<file path="config.mk">
export PLATFORM = asap7
export DESIGN_NAME = uart_tx_mmio
export DESIGN_NICKNAME = d
export VERILOG_FILES = /design/src/rtl/uart_tx_pkg.sv /design/src/rtl/uart_tx_fifo.sv /design/src/rtl/uart_tx_mmio.sv
export SDC_FILE = /design/constraint.sdc
export NUM_CORES = 1
export LEC_CHECK = 0
export BUFFER_PORTS_ARGS = -buffer_cell BUFx2_ASAP7_75t_R
export CORE_UTILIZATION = 42
export CORNER = BC
export CTS_BUF_LIST = BUFx4_ASAP7_75t_R BUFx8_ASAP7_75t_R
export DETAILED_ROUTE_END_ITERATION = 6
export MAX_ROUTING_LAYER = M5
export PLACE_DENSITY = 0.63
export SYNTH_ARGS = -nofsm -noshare
export SYNTH_HDL_FRONTEND = slang
export SYNTH_SLANG_ARGS = --single-unit
export TNS_END_PERCENT = 30
</file>
<file path="constraint.sdc">
# times in ps, capacitances in fF
create_clock -name clock -period 470 [get_ports clock]
set_input_delay 23.5 -clock clock [delete_from_list [all_inputs] [get_ports clock]]
set_output_delay 23.5 -clock clock [all_outputs]
set_load 10 [all_outputs]
</file>
<file path="src/rtl/uart_tx_pkg.sv">
`default_nettype none
// ============================================================================
// Module  : uart_tx_pkg
// Brief   : Register map, STATUS bit positions and FSM encoding for uart_tx_mmio
// Revision: 1.0 - initial release
// ============================================================================
package uart_tx_pkg;

    localparam logic [3:0] C_REG_TXDATA = 4'h0;
    localparam logic [3:0] C_REG_STATUS = 4'h4;
    localparam logic [3:0] C_REG_CTRL   = 4'h8;

    localparam int C_STAT_BUSY    = 0;
    localparam int C_STAT_FULL    = 1;
    localparam int C_STAT_EMPTY   = 2;
    localparam int C_STAT_OVF     = 3;
    localparam int C_STAT_CNT_LSB = 4;
    localparam int C_STAT_CNT_MSB = 7;

    localparam logic [1:0] C_ST_IDLE  = 2'd0;
    localparam logic [1:0] C_ST_START = 2'd1;
    localparam logic [1:0] C_ST_DATA  = 2'd2;
    localparam logic [1:0] C_ST_STOP  = 2'd3;

endpackage
`default_nettype wire

</file>
<file path="src/rtl/uart_tx_fifo.sv">
`default_nettype none
// ============================================================================
// Module  : uart_tx_fifo
// Brief   : Byte-wide synchronous FIFO; the parent gates push/pop legality
// Revision: 1.0 - initial release
// ============================================================================
module uart_tx_fifo #(
    parameter int DEPTH = 4
) (
    input  logic                       clock,
    input  logic                       rst,
    input  logic                       push,
    input  logic                       pop,
    input  logic [7:0]                 din,
    output logic [7:0]                 dout,
    output logic                       full,
    output logic                       empty,
    output logic [$clog2(DEPTH):0]     count
);

    localparam int AW = $clog2(DEPTH);
    localparam int CW = AW + 1;
    localparam logic [CW-1:0] C_DEPTH = CW'(DEPTH);

    logic [7:0]    r_mem [DEPTH];
    logic [AW-1:0] r_wr_ptr;
    logic [AW-1:0] r_rd_ptr;
    logic [CW-1:0] r_count;

    // Storage is not reset; only pointers and count define validity
    always_ff @(posedge clock) begin
        if (push) begin
            r_mem[r_wr_ptr] <= din;
        end
    end

    always_ff @(posedge clock or posedge rst) begin
        if (rst) begin
            r_wr_ptr <= '0;
            r_rd_ptr <= '0;
            r_count  <= '0;
        end else begin
            if (push) begin
                r_wr_ptr <= r_wr_ptr + 1'b1;
            end
            if (pop) begin
                r_rd_ptr <= r_rd_ptr + 1'b1;
            end
            case ({push, pop})
                2'b10:   r_count <= r_count + 1'b1;
                2'b01:   r_count <= r_count - 1'b1;
                default: r_count <= r_count;
            endcase
        end
    end

    assign dout  = r_mem[r_rd_ptr];
    assign full  = (r_count == C_DEPTH);
    assign empty = (r_count == '0);
    assign count = r_count;

endmodule
`default_nettype wire

</file>
<file path="src/rtl/uart_tx_mmio.sv">
`default_nettype none
// ============================================================================
// Module  : uart_tx_mmio
// Brief   : Memory-mapped 8N1 UART transmitter with TX FIFO and polled status
// Revision: 1.0 - initial release
// ============================================================================
module uart_tx_mmio
    import uart_tx_pkg::*;
#(
    parameter int CLKS_PER_BIT = 16,
    parameter int FIFO_DEPTH   = 4
) (
    input  logic        clock,
    input  logic        rst,
    input  logic        sel,
    input  logic [3:0]  addr,
    input  logic        wr_en,
    input  logic        rd_en,
    input  logic [31:0] wdata,
    output logic [31:0] rdata,
    output logic        tx,
    output logic        busy
);

    localparam int BW = $clog2(CLKS_PER_BIT);
    localparam int CW = $clog2(FIFO_DEPTH) + 1;
    localparam logic [BW-1:0] C_BAUD_LAST = BW'(CLKS_PER_BIT - 1);

    logic [1:0]    r_state;
    logic [BW-1:0] r_baud;
    logic [2:0]    r_bit_idx;
    logic [7:0]    r_shift;
    logic          r_tx;
    logic          r_enable;
    logic          r_overflow;

    logic          w_baud_last;
    logic          w_pop;
    logic          w_push_req;
    logic          w_push_ok;
    logic          w_ovf_set;
    logic          w_ovf_clr;
    logic          w_ctrl_wr;
    logic [7:0]    w_fifo_dout;
    logic          w_fifo_full;
    logic          w_fifo_empty;
    logic [CW-1:0] w_fifo_count;
    logic [31:0]   w_count_ext;
    logic [31:0]   w_status;
    logic          w_unused;

    assign w_baud_last = (r_baud == C_BAUD_LAST);
    assign w_pop       = r_enable && !w_fifo_empty &&
                         ((r_state == C_ST_IDLE) ||
                          ((r_state == C_ST_STOP) && w_baud_last));

    // A push into a full FIFO still lands when the head leaves on the same edge
    assign w_push_req = sel && wr_en && (addr[3:2] == C_REG_TXDATA[3:2]);
    assign w_push_ok  = w_push_req && (!w_fifo_full || w_pop);
    assign w_ovf_set  = w_push_req && !w_push_ok;
    assign w_ovf_clr  = sel && wr_en && (addr[3:2] == C_REG_STATUS[3:2]) && wdata[C_STAT_OVF];
    assign w_ctrl_wr  = sel && wr_en && (addr[3:2] == C_REG_CTRL[3:2]);

    uart_tx_fifo #(
        .DEPTH (FIFO_DEPTH)
    ) u_fifo (
        .clock (clock),
        .rst   (rst),
        .push  (w_push_ok),
        .pop   (w_pop),
        .din   (wdata[7:0]),
        .dout  (w_fifo_dout),
        .full  (w_fifo_full),
        .empty (w_fifo_empty),
        .count (w_fifo_count)
    );

    always_ff @(posedge clock or posedge rst) begin
        if (rst) begin
            r_enable   <= 1'b0;
            r_overflow <= 1'b0;
        end else begin
            if (w_ctrl_wr) begin
                r_enable <= wdata[0];
            end
            if (w_ovf_set) begin
                r_overflow <= 1'b1;
            end else if (w_ovf_clr) begin
                r_overflow <= 1'b0;
            end
        end
    end

    always_ff @(posedge clock or posedge rst) begin
        if (rst) begin
            r_state   <= C_ST_IDLE;
            r_baud    <= '0;
            r_bit_idx <= 3'd0;
            r_shift   <= 8'h00;
            r_tx      <= 1'b1;
        end else begin
            case (r_state)
                C_ST_IDLE: begin
                    if (w_pop) begin
                        r_state <= C_ST_START;
                        r_shift <= w_fifo_dout;
                        r_baud  <= '0;
                        r_tx    <= 1'b0;
                    end
                end
                C_ST_START: begin
                    if (w_baud_last) begin
                        r_baud    <= '0;
                        r_bit_idx <= 3'd0;
                        r_state   <= C_ST_DATA;
                        r_tx      <= r_shift[0];
                        r_shift   <= {1'b0, r_shift[7:1]};
                    end else begin
                        r_baud <= r_baud + 1'b1;
                    end
                end
                C_ST_DATA: begin
                    if (w_baud_last) begin
                        r_baud <= '0;
                        if (r_bit_idx == 3'd7) begin
                            r_state <= C_ST_STOP;
                            r_tx    <= 1'b1;
                        end else begin
                            r_bit_idx <= r_bit_idx + 3'd1;
                            r_tx      <= r_shift[0];
                            r_shift   <= {1'b0, r_shift[7:1]};
                        end
                    end else begin
                        r_baud <= r_baud + 1'b1;
                    end
                end
                C_ST_STOP: begin
                    if (w_baud_last) begin
                        r_baud <= '0;
                        // Back-to-back frames: next start bit follows the stop bit directly
                        if (w_pop) begin
                            r_state <= C_ST_START;
                            r_shift <= w_fifo_dout;
                            r_tx    <= 1'b0;
                        end else begin
                            r_state <= C_ST_IDLE;
                        end
                    end else begin
                        r_baud <= r_baud + 1'b1;
                    end
                end
                default: begin
                    r_state <= C_ST_IDLE;
                    r_tx    <= 1'b1;
                end
            endcase
        end
    end

    assign tx          = r_tx;
    assign busy        = (r_state != C_ST_IDLE);
    assign w_count_ext = 32'(w_fifo_count);

    always_comb begin
        w_status                                = 32'h0;
        w_status[C_STAT_BUSY]                   = busy;
        w_status[C_STAT_FULL]                   = w_fifo_full;
        w_status[C_STAT_EMPTY]                  = w_fifo_empty;
        w_status[C_STAT_OVF]                    = r_overflow;
        w_status[C_STAT_CNT_MSB:C_STAT_CNT_LSB] = w_count_ext[3:0];
    end

    always_comb begin
        rdata = 32'h0;
        if (sel && rd_en) begin
            case (addr[3:2])
                C_REG_STATUS[3:2]: rdata = w_status;
                C_REG_CTRL[3:2]:   rdata = {31'h0, r_enable};
                default:           rdata = 32'h0;
            endcase
        end
    end

    assign w_unused = &{1'b0, addr[1:0], wdata[31:8], w_count_ext[31:4]};

endmodule
`default_nettype wire

</file>
---- After elaboration in Yosys (flattened, before gate mapping) ----
Memory sizes are Yosys's and may differ from the RTL's.
Index checks and enable logic that the tools add are counted.
storage, ports and cells
  memories kept ........................... 1
  register bits after elaboration ......... 27
  memory bits (writable) .................. 32
  output and inout bits ................... 34
  input bits .............................. 41
  logic and storage cells ................. 94
operators by class
  add/subtract/negate cells ............... 6
  mux-type cells .......................... 33
  reduce and logical (&&, ||, !) cells .... 28
  equality and inequality tests ........... 16
memories
  memory        words  width  rd ports  clocked after memory_dff  write ports  RTL line            text
  u_fifo.r_mem  4      8      1         0                         1            uart_tx_fifo.sv:25  logic [7:0] r_mem [DEPTH];
operator list
  cell                                                  number
  two-way mux 8 bit                                     5
  case mux 8 bit (4 select lines)                       1
  case mux 7 bit (2 select lines)                       1
  case mux 3 bit (2 select lines)                       2
  logical AND 1 bit                                     11
  two-way mux 1 bit                                     10
  two-way mux 2 bit                                     5
  != test 2 bit (second input constant)                 5
  two-way mux 3 bit                                     3
  equality test 2 bit (second input constant)           4
  two-way mux 4 bit                                     2
  case mux 2 bit (4 select lines)                       1
  case mux 4 bit (2 select lines)                       1
  AND reduction 4 bit                                   2
  nonzero test 2 bit                                    4
  two-way mux 7 bit                                     1
  adder 3 x 1 -> 3 bit (second input constant)          2
  equality test 2 x 1 -> 1 bit (second input constant)  3
  equality test 3 bit (second input constant)           2
  AND reduction 5 bit                                   1
  adder 2 x 1 -> 2 bit (second input constant)          2
  adder 4 x 1 -> 4 bit (second input constant)          1
  equality test 4 bit (second input constant)           1
  zero test 2 bit                                       2
  other kinds (8)                                       11

---- Longest topological paths before layout ----
Gate-level depths: netlist of the first run.
  depth in word-level cells ............... 9
  gate-level depth with buffers ........... 8
  mapped depth without buffers ............ 5

---- Modules after synthesis ----
From an unflattened synthesis of the first run, not the netlist that was laid out.
unflattened totals
  cells, all modules ...................... 351
  area total of the unflattened synthesis .. 46.685 um^2
modules (own cells, without submodules)
  module        seq. area each (um^2)  area an instance (um^2)  cells each  times used
  uart_tx_fifo  11.985                 27.119                   197         1
  uart_tx_mmio  7.582                  19.566                   154         1

---- Worst setup path before layout of the first run ----
No wires, ideal clock.
  kind .................................... register -> register
  start point ............................. register r_baud[2]
  end point ............................... memory u_fifo.r_mem[0][1]
  clock period less this slack ............ 200.4 ps
  buffers on the path ..................... 3
  stages on the path, launching flop included .. 8
  arrival time ............................ 185.2 ps
  setup slack ............................. 269.6 ps
  data required time ...................... 454.8 ps
  setup time .............................. 15.2 ps
  cells stage by stage .................... DFFASRHQNx1 OR4x1 BUFx3 AOI211x1 BUFx6f BUFx6f OA211x2 AO21x1
between the ends
  longest elaborated chain between the ends .. 8
RTL lines
  item                                     RTL line             text
  start: declaration                       uart_tx_mmio.sv:30   logic [BW-1:0] r_baud;
  start signal: assignment                 uart_tx_mmio.sv:119  r_baud <= r_baud + 1'b1;
  start signal: assignment                 uart_tx_mmio.sv:134  r_baud <= r_baud + 1'b1;
  start signal: assignment                 uart_tx_mmio.sv:149  r_baud <= r_baud + 1'b1;
  equality test 4 bit                      uart_tx_mmio.sv:52   assign w_baud_last = (r_baud == C_BAUD_LAST);
  logical AND 1 bit                        uart_tx_mmio.sv:55   ((r_state == C_ST_STOP) && w_baud_last));
  logical OR 1 bit                         uart_tx_mmio.sv:54   ((r_state == C_ST_IDLE) ||
  logical AND 1 bit                        uart_tx_mmio.sv:53   assign w_pop = r_enable && !w_fifo_empty &&
  logical OR 1 bit                         uart_tx_mmio.sv:59   assign w_push_ok = w_push_req && (!w_fifo_full || w_pop);
  logical AND 1 bit                        uart_tx_mmio.sv:59
  two-way mux 1 bit                        uart_tx_fifo.sv:32   if (push) begin
  two-way mux 1 bit (implied by the code)  uart_tx_fifo.sv:33   r_mem[r_wr_ptr] <= din;
  end: declaration                         uart_tx_fifo.sv:25
Every way passes these cells.

---- Final worst setup path of the first run ----
  start point ............................. register r_state[1]
  end point ............................... memory u_fifo.r_mem[1][5]
between the ends
  longest elaborated chain between the ends .. 8
  elaborated cells between the ends (all ways) .. 9
  those cells by class .................... eq/ne (1); mux (2); reduce/logical (6)
RTL lines
  item                                       RTL line             text
  start: declaration                         uart_tx_mmio.sv:29   logic [1:0] r_state;
  start signal: assignment                   uart_tx_mmio.sv:96   r_state <= C_ST_IDLE;
  start signal: assignment                   uart_tx_mmio.sv:105  r_state <= C_ST_START;
  start signal: assignment                   uart_tx_mmio.sv:115  r_state <= C_ST_DATA;
  equality test 2 bit                        uart_tx_mmio.sv:55
  logical AND 1 bit                          uart_tx_mmio.sv:55
  logical OR 1 bit *                         uart_tx_mmio.sv:54
  logical AND 1 bit *                        uart_tx_mmio.sv:53
  logical OR 1 bit *                         uart_tx_mmio.sv:59
  logical AND 1 bit *                        uart_tx_mmio.sv:59
  two-way mux 1 bit *                        uart_tx_fifo.sv:32
  two-way mux 1 bit (implied by the code) *  uart_tx_fifo.sv:33
Mark *: on every way between the ends. The rest lies on a longest branch, timed or not.

==> results.md, run 1 <==
* Status: finished clean
* Max_cap viols at 0
* DIE AREA at between 150 and 200 sq um
* Clk slew on worst S/H paths at 16 ps
* Peak supply drop at approximately 0.0061 V
* WL M2 at 403 um
* Worst slew margin at 37.8%
* Combinational share of power at between 40% and 50%
* Synth-to-layout area growth at 8.24%
* Cell family with most CP delay: compound AO/OA/AOI/OAI gates
* Sequential share of the synthesized area at 38.1%
* Final Cell Area at 55.5 sq um
* WL M3 at ~450 um
* Commonest non-fill, non-tap cells in the layout: 55 x INVx1, 50 x OA211x2, 36 x AO21x1, 32 x DFFHQNx1, 29 x NAND2x1
* GRT Residual Overflow at 0
* Clk buf depth at 2
* Tightest Pin Transition at between 150 and 200 ps
* Diodes inserted at 0
* IO Count at 75
* Initial DRC count at 87
* First-pass GRT wire length at roughly 1500 um
* Share of cells above drive strength 1 at a little over 30%
* CTS tree: built
* Row count at 40
* Post-Syn Area at 51.3 sq um
* IO Port Bufs at 23
* Worst-path fanout max at 39
* Worst setup SP type: flip-flop
* Achievable Freq at 3560 MHz
* Core Box Area at 119 sq um
* Finish-stage setup viols at 0
* Layout Skew at 2.83 ps
* Post-CTS Setup Inserts at 0
* Crit path buffers/inverters at 1
* Slew Limit Fails at 0
* Total negative setup slack at 0 ps
* Total GRT Usage at 9.23%
* P per Cell Area at roughly 18000 nW/um^2
* Syn Inst Count at 391
* Final period utilization at roughly three fifths
* Critical Path RT at 508 ps
* Leakage power at 29.9 nW
* DP HPWL at approximately 660 um
* DP Cell Count at 499
* Slowest CP cell: DFFASRHQNx1
* HP Class: primary input to flip-flop
* Placed Area at around 54 sq um
* Sw Share at between 40% and 50%
* Root Driver: BUFx4
* Routed len/inst at 1.86 um
* Yosys warns at 1
* Initial Util at 43.1%
* CP endpoint kind: flip-flop
* Commonest non-fill, non-tap cell in the layout: INVx1
* Core Util, Final at 46.7%
* CTS Hold Bufs at 0
* Hold WS at about 6.3 ps
* Vias in the first global route at 3241
* DRC viols at 0
* Setup CP Type: flip-flop to flip-flop
* DRT Pass-1 Iters at 2
* Post-Route WL at 958 um
* Critical-path cell list: XOR2x2, AOI211x1, BUFx3, OAI21x1, AO21x1
* Synth Area per Inst at 0.131 sq um
* Cell Count, Final, Fillers Out at approximately 520
* Top FF cell, synth: DFFHQNx1
* Num CTS Buffers at 9
* Largest net degree at the start of global routing at 42
* Post-CTS Resized at 0
* Nets@finish at between 400 and 500
* DR top layer: M5
* Final ANT Viol Nets at 0
* Via/cell ratio at 7.08
* Clk sink count at a little under 60
* Synth unique cells at 39
* Number of hold violations in the final report at 0
* Die Y at 13.1 um
* H-tree depth at 3
* Async set-reset flop share out of synthesis at between 40 and 50%
* Internal cell power at 0.000611 W
* CP peak stage delay at 77 ps
* NetSw at 0.000413 W
* RSZ-0062 raised after global routing: no
* Clock share of power at 13.8%
* Synthesized flop and latch total at 59
* Die Width at 13.1 um
* Final min period at 281 ps
* Worst-Skew Late Latency at around 47 ps
* Placer Congestion at ~0.57
* Critical path arrival at 319 ps
* Register share of total power at 40.7%
* FILL cells at 636
* Via Count at 3648
* Routed length on M4 at between 60 and 70 um
-- per-stage QoR --
step / setup WS (ps) / total power, W
2_1_floorplan: 270 / 0.000863
3_3_place_gp: 195 / 0.000882
3_5_place_dp: 198 / 0.000887
4_1_cts: 198 / 0.00103
5_1_grt: 185 / 0.00106
6_report: 189 / 0.00102
-- area by class of cell --
cell class | instances | area [sq um] | share of cell area (%)
Clock buffer | 10 | 1.09 | 1.97
Clock inverter | 6 | 0.481 | 0.867
Multi-Input combinational cell | 228 | 25.5 | 45.9
Inverter | 56 | 2.51 | 4.52
Tie cell | 52 | 2.27 | 4.10
Sequential cell | 59 | 19.6 | 35.2
Tap cell | 80 | 2.33 | 4.20
Timing Repair Buffer | 24 | 1.76 | 3.18
-- power by group through the flow --
stage / Combinational [W] / Clock, W / Sequential, W
2_1_floorplan: 0.000480 / 0 / 0.000383
3_3_place_gp: 0.000461 / 0 / 0.000422
3_5_place_dp: 0.000464 / 0 / 0.000423
4_1_cts: 0.000466 / 0.000143 / 0.000417
5_1_grt: 0.000489 / 0.000148 / 0.000423
6_report: 0.000466 / 0.000141 / 0.000417
-- cell families after synthesis --
logic type      synth area share (%)
buf+inv                         12.0
simple gates                    14.0
compound gates                  33.2
xor+xnor                        2.50
flops                           38.1
other cells                    0.171
-- per-layer routing --
layer / global-route usage [%] / up-vias
M1: - / 1370
M2: 16.7 / 2038
M3: 13.3 / 200
M4: 1.95 / 40
M5: 2.95 / 0
M6: - / 0
M7: - / -
-- synth_stat cells (2+ instances only) --
library cell	n	area share, %
AND5x1	2	0.45
INVx1	55	4.7
AOI21x1	5	1.1
NAND3x1	2	0.63
OAI21x1	13	3.0
DFFASRHQNx1	27	20
AND2x2	10	1.7
BUFx6f	3	0.85
OR3x1	6	1.0
DFFHQNx1	32	18
AOI211x1	2	0.68
BUFx2	39	5.5
XNOR2x2	7	2.2
AND4x1	4	0.80
AND3x1	7	1.2
OA21x2	11	2.2
AO32x1	2	0.45
OA211x2	50	11
OA31x2	7	3.0
AO21x1	36	6.1
NOR2x1	8	1.4
BUFx3	4	0.68
NAND2x1	29	4.9
OR4x1	3	0.60
AOI22x1	3	0.85
OR2x2	3	0.51
AO221x1	9	2.6
-- worst min-delay path, delay by kind of cell --
kind | cells | cell delay (ps)
buffers and inverters | 2 | 22
AOI/OAI and AO/OA | 1 | 11
and+or+nand+nor | 1 | 7
-- sequential cells by signal (all words and copies together) (netlist names) --
register / count
u_fifo.r_mem: 32
r_shift: 8
r_baud: 4
r_bit_idx: 3
u_fifo.count: 3
r_state: 2
u_fifo.r_rd_ptr: 2
u_fifo.r_wr_ptr: 2
r_enable: 1
r_overflow: 1
tx: 1
-- final timing paths --
check	from	endpoint	slack, ps	cells past startpoint
worst max register to register	r_state[1]$_DFFE_PP0P_	u_fifo.r_mem[1][5]$_DFFE_PP_	189	5
worst min register to register	u_fifo.r_mem[3][0]$_DFFE_PP_	u_fifo.r_mem[3][0]$_DFFE_PP_	36	1
worst min-delay path	wdata[0]	r_enable$_DFFE_PP0P_	6	4
max in group asynchronous	rst	tx$_DFFE_PP1P_	385	2
worst max-delay path	r_state[1]$_DFFE_PP0P_	u_fifo.r_mem[1][5]$_DFFE_PP_	189	5
min in group asynchronous	rst	r_overflow$_DFFE_PP0P_	17	2
Power figures use the tool's default switching activity.
==> inputs of run 2 (changes only) <==
--- a/config.mk
+++ b/config.mk
@@ -5,13 +5,14 @@
 export SDC_FILE = /design/constraint.sdc
 export NUM_CORES = 1
 export LEC_CHECK = 0
+export ABC_AREA = 1
 export BUFFER_PORTS_ARGS = -buffer_cell BUFx2_ASAP7_75t_R
 export CORE_UTILIZATION = 42
 export CORNER = BC
 export CTS_BUF_LIST = BUFx4_ASAP7_75t_R BUFx8_ASAP7_75t_R
 export DETAILED_ROUTE_END_ITERATION = 6
 export MAX_ROUTING_LAYER = M5
-export PLACE_DENSITY = 0.63
+export PLACE_DENSITY = 0.65
 export SYNTH_ARGS = -nofsm -noshare
 export SYNTH_HDL_FRONTEND = slang
 export SYNTH_SLANG_ARGS = --single-unit
==> constraint.sdc (replaced) <==
# times in ps, capacitances in fF
create_clock -name clock -period 250 [get_ports clock]
set_input_delay 12.5 -clock clock [delete_from_list [all_inputs] [get_ports clock]]
set_output_delay 12.5 -clock clock [all_outputs]
set_load 10 [all_outputs]
==> results.md, run 2 <==
* Top FF cell, synth: DFFHQNx1 (unchanged)
* Yosys warns at 1 (unchanged)
* Setup CP Type: flip-flop to flip-flop (unchanged)
* Routed len/inst at 1.54 um (was 1.86 um)
* Worst-path fanout max at 18 (was 39)
* Slew Limit Fails at 0 (unchanged)
* Tightest Pin Transition at 132 ps (was 199 ps)
* Post-synth top area cell: DFFASRHQNx1 (unchanged)
* Initial Util at 42.4% (was 43.1%)
* Via/cell ratio at 5.92 (was 7.08)
* Sequential share of the synthesized area at 39.3% (was 38.1%)
* Critical path arrival at 266 ps (was 319 ps)
* Initial DRC count at 36 (was 87)
* R2R cell count at 8 (was 5)
* Post-synthesis simple-gate area fraction at 14.7% (was 14.0%)
* Syn Inst Count at 399 (was 391)
* Largest net degree at the start of global routing at 21 (was 42)
* Worst slew margin at 58.7% (was 37.8%)
* Root Driver: BUFx4 (unchanged)
* Layout Skew at 2.82 ps (was 2.83 ps)
* Post-Syn Area at 49.7 sq um (was 51.3 sq um)
* Synth Area per Inst at 0.125 sq um (was 0.131 sq um)
* DP HPWL at 634 um (was 656 um)
* RSZ-0062 raised after global routing: no (unchanged)
* P per Cell Area at 35400 nW/um^2 (was 18400 nW/um^2)
* First-pass GRT wire length at 1440 um (was 1540 um)
* Async set-reset flop share out of synthesis at 45.8% (unchanged)
* Synth-to-layout area growth at 13.9% (was 8.24%)
* Critical Path RT at 282 ps (was 508 ps)
* Max_cap viols at 0 (unchanged)
* Worst setup SP type: flip-flop (unchanged)
* Die Y at 12.9 um (was 13.1 um)
* CP endpoint kind: flip-flop (unchanged)
* Adder-cell share of the synthesized area at 0% (unchanged)
* Final ANT Viol Nets at 0 (unchanged)
* IO Count at 75 (unchanged)
* Clk buf depth at 2 (unchanged)
* Post-Route WL at 857 um (was 958 um)
* Die Width at 12.9 um (was 13.1 um)
* Via Count at 3293 (was 3648)
* Clk slew on worst S/H paths at 15 ps (was 16 ps)
* Area contributors post-synth: DFFASRHQNx1 21%, DFFHQNx1 19%, OAI21x1 19% (was DFFASRHQNx1 20%, DFFHQNx1 18%, OA211x2 11%)
* Row count at 40 (unchanged)
* Clk sink count at 59 (unchanged)
* HP Class: primary input to flip-flop (unchanged)
* CTS tree: built (unchanged)
* Achievable Freq at 4280 MHz (was 3560 MHz)
* H-tree depth at 3 (unchanged)
* Peak supply drop at 0.0106 V (was 0.00606 V)
* Placer Congestion at 0.542 (was 0.566)
* Final worst slack at 16.5 ps (was 189 ps)
* Largest regs: u_fifo.r_mem x32, r_shift x8, r_baud x4 (unchanged)
* RR Endpoint: u_fifo.r_wr_ptr[0]$_DFFE_PP0P_ (was u_fifo.r_mem[1][5]$_DFFE_PP_)
* Synthesized flop and latch total at 59 (unchanged)
* Biggest register: u_fifo.r_mem (unchanged)
* Total GRT Usage at 8.87% (was 9.23%)
* RR Startpoint: u_fifo.count[0]$_DFFE_PP0P_ (was r_state[1]$_DFFE_PP0P_)
* Num CTS Buffers at 9 (unchanged)
* XOR/XNOR share of the synthesized area at 2.29% (was 2.50%)
* Routed length on M4 at 57 um (was 65 um)
* Share of cells above drive strength 1 at 19.7% (was 30.8%)
* Commonest non-fill, non-tap cells in the layout: 79 x INVx1, 79 x OAI21x1, 45 x AO21x1, 39 x BUFx2, 32 x DFFHQNx1 (was 55 x INVx1, 50 x OA211x2, 36 x AO21x1, 32 x DFFHQNx1, 29 x NAND2x1)
* Final min period at 233 ps (was 281 ps)
* Complex-gate fraction of the synthesized area at 30.5% (was 33.2%)
* Core Box Area at 117 sq um (was 119 sq um)
* Leakage power at 27.3 nW (was 29.9 nW)
* IO Port Bufs at 23 (unchanged)
* Hold endpoint: u_fifo.r_mem[1][5]$_DFFE_PP_ (was r_enable$_DFFE_PP0P_)
* DIE AREA at 166 sq um (was 170 sq um)
* DRT Pass-1 Iters at 4 (was 2)
* Finish-stage setup viols at 0 (unchanged)
* Status: finished clean (unchanged)
* Diodes inserted at 0 (unchanged)
* Total negative setup slack at 0 ps (unchanged)
* Reg2Reg Setup Slack at 17 ps (was 189 ps)
* GRT Residual Overflow at 0 (unchanged)
* Post-CTS Resized at 0 (unchanged)
* DRC viols at 0 (unchanged)
* Worst slack at placement at 19.9 ps (was 198 ps)
* WHS Path Cells at 4 (unchanged)
* WL M2 at 353 um (was 403 um)
* Hold WS at 1.64 ps (was 6.29 ps)
* Number of hold violations in the final report at 0 (unchanged)
* Cell Count, Final, Fillers Out at 556 (was 515)
* Max FFs per register at 32 (unchanged)
* Main combinational cell family by area after synthesis: compound AO/OA/AOI/OAI gates (unchanged)
* Most instantiated cells after synthesis: 79 x INVx1, 79 x OAI21x1, 45 x AO21x1 (was 55 x INVx1, 50 x OA211x2, 39 x BUFx2)
* Worst min-delay path startpoint: wdata[5] (was wdata[0])
* Nets@finish at 512 (was 471)
* Worst-Skew Late Latency at 46 ps (was 47 ps)
* WL M3 at 406 um (was 450 um)
* Final period utilization at 93.4% (was 59.7%)
* Yosys top cell area share at 20.6% (was 20.0%)
* Vias in the first global route at 3158 (was 3241)
* Synth unique cells at 29 (was 39)
* DP Cell Count at 524 (was 499)
## run 2: cell types whose count changed after synthesis, sizes merged, moves of 10 or more
cell	change
OA211	-50
OAI21	+66
NOR2	+18
INV	+26
BUF	-10
## run 2: cell families after synthesis
kind of cell / after synthesis
other: 2
buffers and inverters: 118
XOR/XNOR: 7
AND/OR/NAND/NOR: 72
flip-flops: 59
AO/OA/AOI/OAI: 141
## run 2: metal layers
layer | GRT usage, % | vias to the layer above | share of wire [%]
M6 | - | 0 | 0
M5 | 2.82 | 0 | 4.6
M2 | 15.2 | 1778 | 41
M3 | 13.1 | 140 | 47
M7 | - | - | 0
M1 | - | 1337 | -
M4 | 2.20 | 38 | 6.7
## run 2: worst max-delay path by stage
| stage | startpoint | endpoint | slack [ps] | cells after the start |
|---|---|---|---|---|
| final | u_fifo.count[0]$_DFFE_PP0P_ | u_fifo.r_wr_ptr[0]$_DFFE_PP0P_ | 17 | 8 |
| after detailed placement | u_fifo.count[0]$_DFFE_PP0P_ | u_fifo.r_wr_ptr[0]$_DFFE_PP0P_ | 20 | 8 |
| after floorplan | r_state[0]$_DFFE_PP0P_ | u_fifo.r_mem[1][1]$_DFFE_PP_ | 32 | 10 |
| after CTS | u_fifo.count[0]$_DFFE_PP0P_ | u_fifo.r_wr_ptr[0]$_DFFE_PP0P_ | 16 | 8 |
| after global routing | u_fifo.count[0]$_DFFE_PP0P_ | u_fifo.r_wr_ptr[1]$_DFFE_PP0P_ | 7 | 9 |
| after global placement | u_fifo.count[0]$_DFFE_PP0P_ | u_fifo.r_wr_ptr[0]$_DFFE_PP0P_ | 22 | 8 |
## run 2: where the power goes
part / switching (W) / internal, W
sequential: 0.0000810 / 0.000602
clock: 0.000131 / 0.000137
combinational: 0.000664 / 0.000391
## run 2: repair_timing
action,CTS,global route
endpoints found under the hold margin,44,4
hold buffers,15,1
setup buffers,0,0
## run 2: through the flow
step | util [%] | instance area (sq um) | power, W
after floorplan | - | 51.9 | 0.00166
after global placement | 45.9 | 53.9 | 0.00174
after detailed placement | 45.9 | 53.9 | 0.00175
after CTS | 48.2 | 56.6 | 0.00201
after global routing | 48.3 | 56.6 | 0.00209
final | 48.3 | 56.6 | 0.00201
## run 2: area by class of cell
type                            instances  area [sq um]
Fill cell                             642          60.6
Multi-Input combinational cell        220          23.6
Sequential cell                        59          19.6
Inverter                               82          3.69
Timing Repair Buffer                   47          3.54
Tap cell                               80          2.33
Tie cell                               52          2.27
Clock buffer                           13          1.40
Clock inverter                          3         0.204
## run 2: critical path, cell delays in order (launching register included)
cell and delay (ps):
DFFASRHQNx1 55, NAND2x1 20, OAI21x1 23, NOR2x2 13
NAND2x2 16, NAND2x2 12, NAND2x2 14, BUFx3 33
XOR2x2 32
==> inputs of run 3 (changes only) <==
--- a/config.mk
+++ b/config.mk
@@ -13,7 +13,10 @@
 export DETAILED_ROUTE_END_ITERATION = 6
 export MAX_ROUTING_LAYER = M5
 export PLACE_DENSITY = 0.65
+export RECOVER_POWER = 25
 export SYNTH_ARGS = -nofsm -noshare
 export SYNTH_HDL_FRONTEND = slang
+export SYNTH_HIERARCHICAL = 1
+export SYNTH_MINIMUM_KEEP_SIZE = 0
 export SYNTH_SLANG_ARGS = --single-unit
 export TNS_END_PERCENT = 30
==> results.md, run 3 <==
* Status: finished clean (unchanged)
* Cell family with most CP delay: simple AND/OR/NAND/NOR gates (unchanged)
* Critical-path cell list: NAND2x2, NOR2x1, NOR2x1, INVx1, NOR2x1, NAND2x1, BUFx3, INVx1, INVx1, NOR2x1, NOR2x1, XOR2x2 (was NAND2x1, OAI21x1, NOR2x2, NAND2x2, NAND2x2, NAND2x2, BUFx3, XOR2x2)
* M4 Resource Use GR at 1.82% (was 2.20%)
* Yosys top cell area share at 19.5% (was 20.6%)
* Top FF cell, synth: DFFHQNx1 (unchanged)
* Combinational share of power at 52.4% (was 52.6%)
* Vias in the first global route at 3366 (was 3158)
* Clk sink count at 59 (unchanged)
* Share of cells above drive strength 1 at 26.6% (was 19.7%)
* M3 usage at 13.5% (was 13.1%)
* Critical path arrival at 273 ps (was 266 ps)
* Final worst slack at 11.4 ps (was 16.5 ps)
* Area occupied by multi-input gates at 26.7 sq um (was 23.6 sq um)
* DP HPWL at 661 um (was 634 um)
* Initial DRC count at 41 (was 36)
* Initial Util at 42.6% (was 42.4%)
* Via Count at 3410 (was 3293)
* Largest regs: u_fifo/r_mem x32, r_shift x8, r_baud x4 (was u_fifo.r_mem x32, r_shift x8, r_baud x4)
* Worst-Skew Late Latency at 47 ps (was 46 ps)
* Die Width at 13.2 um (was 12.9 um)
* Routed len/inst at 1.42 um (was 1.54 um)
* Sequential share of the synthesized area at 37.3% (was 39.3%)
* Commonest non-fill, non-tap cell in the layout: NAND2x1
* Post-Syn Area at 52.4 sq um (was 49.7 sq um)
* Final period utilization at 95.5% (was 93.4%)
* Most instantiated cells after synthesis: 69 x NAND2x1, 56 x INVx1, 49 x OAI21x1 (was 79 x INVx1, 79 x OAI21x1, 45 x AO21x1)
* Commonest non-fill, non-tap cells in the layout: 68 x NAND2x1, 56 x INVx1, 49 x OAI21x1, 49 x BUFx2, 32 x DFFHQNx1 (was 79 x INVx1, 79 x OAI21x1, 45 x AO21x1, 39 x BUFx2, 32 x DFFHQNx1)
* CP Depth at 12 (was 8)
* Clk buf depth at 2 (unchanged)
* M2 Use GR at 13.4% (was 15.2%)
* CP endpoint kind: flip-flop (unchanged)
* Clock share of power at 11.9% (was 13.4%)
* Synthesized flop and latch total at 59 (unchanged)
* DIE AREA at 173 sq um (was 166 sq um)
* Row count at 41 (was 40)
* Biggest register: u_fifo/r_mem (was u_fifo.r_mem)
* Final ANT Viol Nets at 0 (unchanged)
* Post-CTS Resized at 0 (unchanged)
* Leakage power at 34.0 nW (was 27.3 nW)
* P per Cell Area at 34400 nW/um^2 (was 35400 nW/um^2)
* Internal cell power at 0.00120 W (was 0.00113 W)
* Achievable Freq at 4190 MHz (was 4280 MHz)
* First-pass GRT wire length at 1470 um (was 1440 um)
* Core Box Area at 123 sq um (was 117 sq um)
* Critical path launch point: u_fifo/count[0]$_DFFE_PP0P_ (was u_fifo.count[0]$_DFFE_PP0P_)
* GR peak layer: M3 (was M2)
* Max FFs per register at 32 (unchanged)
* DRT Pass-1 Iters at 2 (was 4)
* Core Util, Final at 49.8% (was 48.3%)
* Register area at 19.6 sq um (unchanged)
* Number of hold violations in the final report at 0 (unchanged)
* Post-Route WL at 844 um (was 857 um)
* Crit path buffers/inverters at 4 (was 1)
* Worst slack at placement at 5.19 ps (was 19.9 ps)
* Critical Path RT at 284 ps (was 282 ps)
* DRC viols at 0 (unchanged)
* Via/cell ratio at 5.74 (was 5.92)
* Die Y at 13.2 um (was 12.9 um)
* Worst slew margin at 77.0% (was 58.7%)
* Nets@finish at 548 (was 512)
* Crit path capture: u_fifo/count[0]$_DFFE_PP0P_ (was u_fifo.r_wr_ptr[0]$_DFFE_PP0P_)
* H-tree depth at 3 (unchanged)
* Tightest Pin Transition at 73.6 ps (was 132 ps)
* Total GRT Usage at 8.34% (was 8.87%)
* Clk slew on worst S/H paths at 15 ps (about the same)
* Sw Share at 43.0% (was 43.7%)
* CTS tree: built (unchanged)
* FILL cells at 657 (was 642)
* HP Class: primary input to async pin (was primary input to flip-flop)
* Num CTS Buffers at 9 (unchanged)
* Synth unique cells at 28 (was 29)
* GRT Residual Overflow at 0 (unchanged)
* Root Driver: BUFx4 (unchanged)
* Synth Area per Inst at 0.128 sq um (was 0.125 sq um)
* Yosys warns at 33 (was 1)
* Slew Limit Fails at 0 (unchanged)
* NetSw at 0.000907 W (was 0.000877 W)
* Syn Inst Count at 408 (was 399)
* Synth-to-layout area growth at 16.9% (was 13.9%)
* Largest net degree at the start of global routing at 17 (was 21)
* Final min period at 239 ps (was 233 ps)
* Diodes inserted at 0 (unchanged)
* Worst setup SP type: flip-flop (unchanged)
* R2R cell count at 12 (was 8)
* IO Port Bufs at 23 (unchanged)
* Worst-path fanout max at 3 (was 18)
* IO Count at 75 (unchanged)
* Peak supply drop at 0.0138 V (was 0.0106 V)
* RSZ-0062 raised after global routing: no (unchanged)
* Area contributors post-synth: DFFASRHQNx1 20%, DFFHQNx1 18%, NAND2x1 12% (was DFFASRHQNx1 21%, DFFHQNx1 19%, OAI21x1 19%)
* Reg2Reg Setup Slack at 11 ps (was 17 ps)
* Async set-reset flop share out of synthesis at 45.8% (unchanged)
* Finish-stage setup viols at 0 (unchanged)
* Total Power at 0.00211 W (was 0.00201 W)
* CP peak stage delay at 49 ps (was 55 ps)
* Setup CP Type: flip-flop to flip-flop (unchanged)
* RR Endpoint: u_fifo/count[0]$_DFFE_PP0P_ (was u_fifo.r_wr_ptr[0]$_DFFE_PP0P_)
* Max_cap viols at 0 (unchanged)
* Most common cell on crit path: NOR2x1 (was NAND2x2)
* Post-synth top area cell: DFFASRHQNx1 (unchanged)
* Register share of total power at 35.8% (was 34.0%)
* Slowest CP cell: DFFASRHQNx1 (unchanged)
* Total negative setup slack at 0 ps (unchanged)
* Placer Congestion at 0.541 (was 0.542)
* RR Startpoint: u_fifo/count[0]$_DFFE_PP0P_ (was u_fifo.count[0]$_DFFE_PP0P_)
* Cell with the most instances after synthesis: NAND2x1
* Layout Skew at 3.59 ps (was 2.82 ps)
==> run 3: cell types whose count changed after synthesis, sizes merged, moves of 4 or more <==
cell	before	now
AOI21	10	2
NOR2	26	31
OAI22	1	9
AND3	4	8
NAND2	20	81
NAND3	6	13
INV	82	58
AO21	45	29
OAI21	79	49
==> run 3: how the worst min path moves through the flow <==
| stage | start | to | slack (ps) | cells past startpoint |
|---|---|---|---|---|
| 5_1_grt | rst | u_fifo/r_wr_ptr[1]$_DFFE_PP0P_ | 4 | 5 |
| 2_1_floorplan | rst | u_fifo/count[0]$_DFFE_PP0P_ | 10 | 1 |
| 4_1_cts | rst | u_fifo/r_wr_ptr[1]$_DFFE_PP0P_ | 3 | 5 |
| 3_5_place_dp | rst | u_fifo/count[2]$_DFFE_PP0P_ | 23 | 2 |
| 3_3_place_gp | rst | u_fifo/count[0]$_DFFE_PP0P_ | 23 | 2 |
| 6_report | rst | u_fifo/r_wr_ptr[0]$_DFFE_PP0P_ | 4 | 5 |
==> run 3: layout make-up <==
type / count / share of cell area, %
tie: 52 / 3.71
inverter: 58 / 4.19
timing repair buffer: 76 / 10.3
tap: 82 / 3.90
sequential: 59 / 31.9
multi-input combinational: 251 / 43.6
clock inverter: 5 / 0.571
clock buffer: 11 / 1.83
==> run 3: repair_timing <==
| action | 4_1_cts | 5_1_grt |
|---|---|---|
| hold buffers | 25 | 0 |
| hold endpoints to repair | 50 | 0 |
| setup buffers | 0 | 2 |
| endpoints found under the setup margin | 0 | 1 |
==> run 3: power groups by stage <==
stage	clock network, W	logic [W]	registers, W
4_1_cts	0.000253	0.00111	0.000756
2_1_floorplan	0	0.000978	0.000750
3_5_place_dp	0	0.00110	0.000768
5_1_grt	0.000266	0.00116	0.000764
6_report	0.000250	0.00110	0.000754
3_3_place_gp	0	0.00109	0.000766
==> run 3: routing by layer <==
metal | part of all wire, % | routed length, um
M2 | 39 | 329
M3 | 52 | 441
M4 | 4.9 | 41
M5 | 3.7 | 31
M6 | 0 | 0
M7 | 0 | 0
==> run 3: through the flow <==
step,std cells,area [sq um],hold WS [ps]
floorplan,457,54.6,9.94
global placement,551,57.8,22.9
detailed placement,551,57.8,23.0
CTS,592,61.0,3.48
global route,594,61.3,4.08
finish,594,61.3,4.49
==> run 3: tightest hold or removal path, stage by stage <==
cell and delay [ps]:
BUFx2 10, BUFx2 12, BUFx2 13, INVx1 5
BUFx2 19
==> run 3: kinds of logic after synthesis <==
kind of cell | synth area share [%]
simple gates | 28.7
compound gates | 20.0
xor+xnor | 2.14
buf+inv | 11.6
flops | 37.3
other cells | 0.250
